### config.mk
export PLATFORM = ihp-sg13g2
export DESIGN_NAME = edge_detect_multi
export DESIGN_NICKNAME = d
export VERILOG_FILES = /design/src/rtl/edge_pkg.sv /design/src/rtl/edge_chan.sv /design/src/rtl/edge_detect_multi.sv
export SDC_FILE = /design/constraint.sdc
export NUM_CORES = 1
export LEC_CHECK = 0
export BUFFER_PORTS_ARGS = -buffer_cell sg13g2_buf_2
export CAP_MARGIN = 40
export CORE_AREA = 30 30 93 96
export CTS_CLUSTER_SIZE = 5
export DETAILED_ROUTE_END_ITERATION = 6
export DIE_AREA = 0 0 123 126
export PLACE_DENSITY = 0.76
export SLEW_MARGIN = 20
export SYNTH_ARGS = -nofsm -noshare
export SYNTH_HDL_FRONTEND = slang
export SYNTH_HIERARCHICAL = 1
export SYNTH_SLANG_ARGS = --single-unit
export TNS_END_PERCENT = 1
### constraint.sdc
create_clock -name clk -period 0.8 [get_ports clk]
set_clock_uncertainty 0.05 [all_clocks]
set_input_delay 0.04 -clock clk [delete_from_list [all_inputs] [get_ports clk]]
set_output_delay 0.04 -clock clk [all_outputs]
set_load 0.05 [all_outputs]
### src/rtl/edge_pkg.sv
// Shared types and helpers for the multi-channel edge detector.
`timescale 1ns / 1ps

package edge_pkg;

  typedef enum logic [1:0] {
    EDGE_OFF  = 2'b00,
    EDGE_RISE = 2'b01,
    EDGE_FALL = 2'b10,
    EDGE_BOTH = 2'b11
  } edge_mode_t;

  // True when an old->new level transition is one the selected mode reports.
  function automatic logic edge_match(edge_mode_t mode, logic old_lvl, logic new_lvl);
    logic hit;
    hit = 1'b0;
    case (mode)
      EDGE_RISE: hit = ~old_lvl & new_lvl;
      EDGE_FALL: hit = old_lvl & ~new_lvl;
      EDGE_BOTH: hit = old_lvl ^ new_lvl;
      default:   hit = 1'b0;
    endcase
    return hit;
  endfunction

endpackage

### src/rtl/edge_chan.sv
// One input line: synchroniser, glitch filter, registered edge pulse and sticky flag.
`timescale 1ns / 1ps

module edge_chan
  import edge_pkg::*;
#(
  parameter int unsigned SYNC_STAGES = 2,
  parameter int unsigned FILT_LEN    = 2,
  parameter logic        RST_LEVEL   = 1'b1
) (
  input  logic       clk,
  input  logic       n_rst,
  input  logic       d_in,
  input  logic [1:0] mode,
  input  logic       enable,
  input  logic       clear,
  output logic       d_filt,
  output logic       d_edge,
  output logic       edge_flag
);

  localparam int unsigned CntW = $clog2(FILT_LEN + 1);
  localparam logic [CntW-1:0] CntMax = CntW'(FILT_LEN - 1);

  logic [SYNC_STAGES-1:0] sync_q;
  logic [CntW-1:0]        cnt_q, cnt_d;
  logic                   filt_q, filt_d;
  logic                   edge_q, edge_d;
  logic                   flag_q, flag_d;
  logic                   sync_out;

  assign sync_out = sync_q[SYNC_STAGES-1];

  always_ff @(posedge clk or negedge n_rst) begin
    if (!n_rst) begin
      sync_q <= {SYNC_STAGES{RST_LEVEL}};
      cnt_q  <= '0;
      filt_q <= RST_LEVEL;
      edge_q <= 1'b0;
      flag_q <= 1'b0;
    end else begin
      sync_q <= {sync_q[SYNC_STAGES-2:0], d_in};
      cnt_q  <= cnt_d;
      filt_q <= filt_d;
      edge_q <= edge_d;
      flag_q <= flag_d;
    end
  end

  // A differing level must persist FILT_LEN consecutive samples; any agreeing sample restarts.
  always_comb begin
    cnt_d  = '0;
    filt_d = filt_q;
    edge_d = 1'b0;
    if (sync_out != filt_q) begin
      if (cnt_q == CntMax) begin
        filt_d = sync_out;
        edge_d = enable & edge_match(edge_mode_t'(mode), filt_q, sync_out);
      end else begin
        cnt_d = cnt_q + 1'b1;
      end
    end
    // A fresh edge wins over a simultaneous clear.
    flag_d = (flag_q & ~clear) | edge_d;
  end

  assign d_filt    = filt_q;
  assign d_edge    = edge_q;
  assign edge_flag = flag_q;

endmodule

### src/rtl/edge_detect_multi.sv
// Multi-channel filtered edge detector; one edge_chan per input line.
`timescale 1ns / 1ps

module edge_detect_multi
  import edge_pkg::*;
#(
  parameter int unsigned NUM_CH      = 4,
  parameter int unsigned SYNC_STAGES = 2,
  parameter int unsigned FILT_LEN    = 2,
  parameter logic        RST_LEVEL   = 1'b1
) (
  input  logic              clk,
  input  logic              n_rst,
  input  logic [NUM_CH-1:0] d_in,
  input  logic [1:0]        mode,
  input  logic              enable,
  input  logic              clear,
  output logic [NUM_CH-1:0] d_filt,
  output logic [NUM_CH-1:0] d_edge,
  output logic [NUM_CH-1:0] edge_flag,
  output logic              edge_any
);

  for (genvar i = 0; i < NUM_CH; i++) begin : g_chan
    edge_chan #(
      .SYNC_STAGES (SYNC_STAGES),
      .FILT_LEN    (FILT_LEN),
      .RST_LEVEL   (RST_LEVEL)
    ) u_chan (
      .clk       (clk),
      .n_rst     (n_rst),
      .d_in      (d_in[i]),
      .mode      (mode),
      .enable    (enable),
      .clear     (clear),
      .d_filt    (d_filt[i]),
      .d_edge    (d_edge[i]),
      .edge_flag (edge_flag[i])
    );
  end

  assign edge_any = |d_edge;

endmodule

==> results of run 1 <==
cell usage after synthesis:
library cell  count
and2_1            4
dfrbpq_1         28
xnor2_1           4
nand3b_1         12
inv_1             8
nand2b_1          8
or4_1             1
nor2_2            4
mux2_2            4
nor2b_1           4
a21oi_2           4
registers in the layout, summed over array words and instances, names as in the netlist:
name,cells
g_chan.u_chan/d_edge,4
g_chan.u_chan/sync_q,8
g_chan.u_chan/cnt_q,8
g_chan.u_chan/edge_flag,4
g_chan.u_chan/d_filt,4
path summary, 6_finish.rpt:
path | to | from | slack [ps]
min in group clk | g_chan[1].u_chan/sync_q[1] | g_chan[1].u_chan/sync_q[0] | 150
setup reg to reg | g_chan[2].u_chan/edge_flag | g_chan[2].u_chan/d_filt | 100
setup / recovery | edge_any | g_chan[2].u_chan/d_edge | -4
hold / removal | g_chan[0].u_chan/d_filt | n_rst | 10
max in group asynchronous | g_chan[2].u_chan/edge_flag | n_rst | 400
hold reg to reg | g_chan[1].u_chan/sync_q[1] | g_chan[1].u_chan/sync_q[0] | 150
cells by family after synthesis:
family	count (synthesis)	share of synthesized area (%)
AND/OR/NAND/NOR	33	18.1
flip-flops	28	69.7
buffers and inverters	8	2.21
AO/OA/AOI/OAI	4	2.95
XOR/XNOR	4	2.95
multiplexers	4	4.06
cell usage in the layout (no fill, tap or decap):
cell type,n
buf_4,1
a21oi_2,4
inv_1,8
buf_2,27
nand3b_1,12
mux2_2,4
and2_1,4
nand2b_1,8
xnor2_1,4
dfrbpq_1,26
nor2_2,4
dlygate4sd3_1,8
buf_1,1
buf_8,2
or4_1,1
dfrbpq_2,2
nor2b_1,4
critical path, cell delays in order (launching register included):
cell      delay, ps
dfrbpq_2        200
or4_1           200
buf_4           110
layout make-up:
cell class	instances	area, um^2
clock buffer	5	45.4
fill	203	1590
inverter	8	43.5
multi-input combinational	45	552
sequential	28	1380
timing repair buffer	34	399
power groups by stage:
stage	clock network, mW	registers (mW)	logic (mW)
2_1_floorplan	0	2.48	0.587
3_3_place_gp	0	2.40	0.906
3_5_place_dp	0	2.42	0.922
4_1_cts	0.386	2.38	0.951
5_1_grt	0.429	2.41	1.01
6_report	0.374	2.39	0.934
stage by stage:
step	hold slack, ps	utilization (%)
finish	12.3	60.2
global route	1.17	60.2
CTS	0.670	59.3
detailed placement	100	55.6
global placement	98.4	55.6
floorplan	40.8	-
routing by layer:
layer	track usage (%)	part of all wire, %
Metal2	6.60	54
Metal3	4.25	46
Metal4	0	0
Metal5	0	0
repair_timing:
item / in CTS / in global routing
gates resized for setup: 1 / 2
hold buffers: 6 / 2
endpoints found under the hold margin: 9 / 1
endpoints found under the setup margin: 1 / 2
==> flow_summary.yaml, run 1 <==
drt:
  drc: 0
  avgViaCountPerCell: 5.33
  wl_metal3_mm: 1.31
  routed_wl_mm: 2.85
  ant_nets: 0
  wirelength_metal2_mm: 1.55
  wl_per_cell_um: 23.8
  wl_metal4_um: 0
  firstDrtPassIters: 3
  drt_iter0_drc: 16
  vias: 640
timing:
  tns_ps: -3.80
  finalHoldViolations: 0
  min_period_ps: 804
  period_share_pct: 100
  drv_fanout: 0
  rsz0062_at_grt: "true"
  setup_slack_ps: -3.80
  drv_slew: 0
  relSlewSlack_pct: 91.7
  fmax_ghz: 1.24
  setup_viol: 1
  tightest_slew_ps: 208
power:
  p_clk_share_pct: 10.1
  powerDensity_nw_per_um2: 1530
  p_switching_uw: 911
  seqPwrFrac_pct: 64.6
  pwr-share-comb_pct: 25.3
  ir_worst_vdd_uv: 9410
  power_leakage_nw: 116
  report.power.total_mw: 3.70
  swShare_pct: 24.6
  internal_power_mw: 2.79
worst_setup_path:
  worst_setup_path_end_kind: "output port"
  reg2reg_depth: 3
  path_class: "flip-flop to output port"
  path_max_fanout: 2
  required_ps: 710
  startpoint_type: "flip-flop"
  worstPathArrival_ps: 710
clock_network:
  cts_setup_buffers: 0
  cts_sinks: 28
  root_buffer: "buf_2"
  cts_made_buffers: 5
  clockBufferDepth: 2
  clock_latency_ps: 200
  path_clk_slew_ps: 70
  h-tree-depth: 2
  cts_tree: "built"
placement:
  postPlaceCellArea_um2: 2230
  dp.cells: 107
  dp_hpwl_mm: 2.29
  place.gp.congestion: 0.522
  dp_slack_ps: 108
  portBuffers: 22
synthesis:
  synth_cells: 81
  synth_nets: 91
  netlist.top_cell.by_area: "dfrbpq_1"
  ys_types: 11
  synth_area_leaders: "dfrbpq_1, nand3b_1, mux2_2, nand2b_1, a21oi_2"
  ys.warnings.count: 7
  synth_top_area_share_pct: 69.7
  ys_seq_area_share_pct: 69.7
  syn_area_per_cell_um2: 24.3
  ys_seq_elements: 28
  synth_area_um2: 1970
floorplan:
  chipHeight_um: 126
  die_w_um: 123
  placeableCoreArea_um2: 4010
  tap_cells: 0
  die-area_um2: 15500
  ios: 23
  initial_core_util_pct: 49.0
  num_rows: 17
layout:
  fin_cells: 120
  drive_gt1_share_pct: 36.7
  final_area_um2: 2410
  n_antenna_cell: 0
  fin_nets: 132
  syn2layout_area_growth_pct: 22.8
grt:
  grt_pass1_vias: 708
  antenna_found_initial: 0
  grt_util_all_layers_pct: 2.64
  grt_start_max_net_pins: 9
  grt_overflow: 0
  grt_pass1_wl_mm: 4.39
run_status:
  outcome: "complete, but fails checks"
  violations: "setup timing"
job:
  drv_cap: 0
worst_hold_path:
  min_path_type: "input port to async pin"
No activity file was read; power rests on OpenSTA's default activity.
==> run 2, diff against run 1 <==
--- a/config.mk
+++ b/config.mk
@@ -12,6 +12,7 @@
 export DETAILED_ROUTE_END_ITERATION = 6
 export DIE_AREA = 0 0 123 126
 export PLACE_DENSITY = 0.76
+export SETUP_SLACK_MARGIN = 0.1
 export SLEW_MARGIN = 20
 export SYNTH_ARGS = -nofsm -noshare
 export SYNTH_HDL_FRONTEND = slang
==> run 2 against run 1 <==
  * Routed wire length is 3.6% higher
  * Register-to-register slack hardly changed
  * Critical path depth stayed put
  * Combinational power is 16% higher
  * Final cell count is 0.83% higher
  * Global-route usage is 0.12 points higher
  * Sequential power hardly changed
  * The flow finishes with violations (hold timing, setup timing)
  * Largest power group unchanged
  * Worst setup slack worse by 9.1 ps
  * Flip-flop and latch count stayed put
==> flow_summary.yaml, run 2 (same netlist as run 1, synthesis figures left out) <==
drt:
  firstDrtPassIters: 3
  drt_iter0_drc: 27
  ant_nets: 0
  top_layer_used: "Metal4"
  routed_wl_mm: 2.96
  wl_per_cell_um: 24.4
  wl_metal4_um: 5
  wl_metal3_mm: 1.24
  vias: 631
  avgViaCountPerCell: 5.21
  wirelength_metal2_mm: 1.71
  drc: 0
grt:
  grt_pass1_vias: 700
  grt_start_max_net_pins: 9
  grt_pass1_wl_mm: 4.52
  antenna_found_initial: 0
  grt_util_all_layers_pct: 2.76
  grt_overflow: 0
floorplan:
  num_rows: 17
  tap_cells: 0
  ios: 23
  chipHeight_um: 126
  placeableCoreArea_um2: 4010
  initial_core_util_pct: 49.0
  die_w_um: 123
  die-area_um2: 15500
worst_hold_path:
  hold_depth: 3
  min_path_type: "input port to flip-flop"
  hp-start: "enable"
  holdPathEnd: "g_chan[1].u_chan/d_edge"
worst_setup_path:
  path_cells: "or4_1 -> buf_4"
  r2r-end: "g_chan[2].u_chan/edge_flag"
  worst-r2r-setup-slack_ps: 100
  startpoint_type: "flip-flop"
  critPathSlowestCell: "or4_1"
  crit_buf_inv: 1
  reg2reg_depth: 3
  critPathLaunch: "g_chan[1].u_chan/d_edge"
  path_class: "flip-flop to output port"
  cp_top_family: "simple AND/OR/NAND/NOR gates"
  required_ps: 710
  reg2reg_from: "g_chan[2].u_chan/d_filt"
  worstPathArrival_ps: 720
  path_max_fanout: 2
  slowest_delay_ps: 210
  worst_setup_path_end_kind: "output port"
layout:
  fillers: 199
  syn2layout_area_growth_pct: 24.8
  top_regs: "g_chan.u_chan/cnt_q (8), g_chan.u_chan/sync_q (8)"
  final_common_cell: "buf_2"
  n_antenna_cell: 0
  drive_gt1_share_pct: 43.8
  fin_nets: 130
  final_util_pct: 61.2
  mostFrequentLayoutCells: "buf_2, dfrbpq_1, nand3b_1"
clock_network:
  path_clk_slew_ps: 70
  clock_latency_ps: 200
  cts_made_buffers: 5
  clockBufferDepth: 2
  cts_sinks: 28
  h-tree-depth: 2
  root_buffer: "buf_2"
  cts_tree: "built"
timing:
  tightest_slew_ps: 207
  relSlewSlack_pct: 91.7
  drv_slew: 0
  finalHoldWorstSlack_ps: -19.2
  rsz0062_at_grt: "true"
  setup_slack_ps: -12.9
  period_share_pct: 102
  fmax_ghz: 1.23
  finalHoldViolations: 4
  setup_viol: 1
  min_period_ps: 813
  drv_fanout: 0
placement:
  dp_hpwl_mm: 2.35
  portBuffers: 22
  place.gp.congestion: 0.514
power:
  pwr-share-comb_pct: 27.6
  p_clk_share_pct: 10.9
  power_leakage_nw: 115
  seqPwrFrac_pct: 61.5
  powerDensity_nw_per_um2: 1600
  ir_worst_vdd_uv: 11200
  p_switching_uw: 957
  internal_power_mw: 2.97
  swShare_pct: 24.4
run_status:
  outcome: "complete, but fails checks"
  violations: "hold timing, setup timing"
job:
  drv_cap: 0
-- run 2: area by class of cell --
| cell class | count | area (um^2) | area share [%] |
|---|---|---|---|
| clock buffers | 8 | 67.1 | 2.73 |
| inverters | 8 | 50.8 | 2.07 |
| multi-input cells | 45 | 559 | 22.8 |
| flip-flops and latches | 28 | 1390 | 56.5 |
| repair buffers | 32 | 390 | 15.9 |
-- run 2: worst register-to-register path, delay by kind of cell (launching register included) --
family	cells	stage delay, ps
AO/OA/AOI/OAI	1	90
flip-flops	1	250
AND/OR/NAND/NOR	2	200
-- run 2: layer usage --
metal / up-vias / track usage, %
Metal2: 263 / 6.96
Metal3: 2 / 4.41
Metal4: 0 / 0
Metal1: 366 / -
Metal5: - / 0
-- run 2: power by group through the flow --
stage               Sequential [mW]  Clock, mW  Combinational, mW
finish                         2.42      0.429               1.08
detailed placement             2.42          0              0.921
global route                   2.44      0.487               1.15
global placement               2.40          0              0.904
CTS                            2.39      0.444              0.987
floorplan                      2.48          0              0.587
-- run 2: worst max-delay path by stage --
| stage | slack (ps) | depth (start not counted) | end |
|---|---|---|---|
| after floorplan | 100 | 1 | edge_any |
| after global placement | 150 | 2 | g_chan[0].u_chan/d_filt |
| after detailed placement | 120 | 3 | g_chan[2].u_chan/edge_flag |
| after CTS | -30 | 2 | edge_any |
| after global routing | -60 | 2 | edge_any |
| final | -10 | 2 | edge_any |
-- run 2: what timing repair did --
action,in CTS,in global routing
hold endpoints to repair,11,8
setup endpoints to repair,6,15
pin swaps,0,1
gates resized for setup,5,13
setup buffers,0,0
hold buffers,5,1
-- run 2: metrics by stage --
| step | worst slack [ps] | instances | setup TNS, ps | cell area, um^2 | power (mW) |
|---|---|---|---|---|---|
| floorplan | 102 | 81 | 0 | 1970 | 3.07 |
| global placement | 146 | 107 | 0 | 2200 | 3.30 |
| detailed placement | 115 | 107 | 0 | 2200 | 3.34 |
| CTS | -27.2 | 120 | -27.2 | 2380 | 3.82 |
| global route | -64.3 | 121 | -64.3 | 2450 | 4.08 |
| finish | -12.9 | 121 | -12.9 | 2450 | 3.93 |
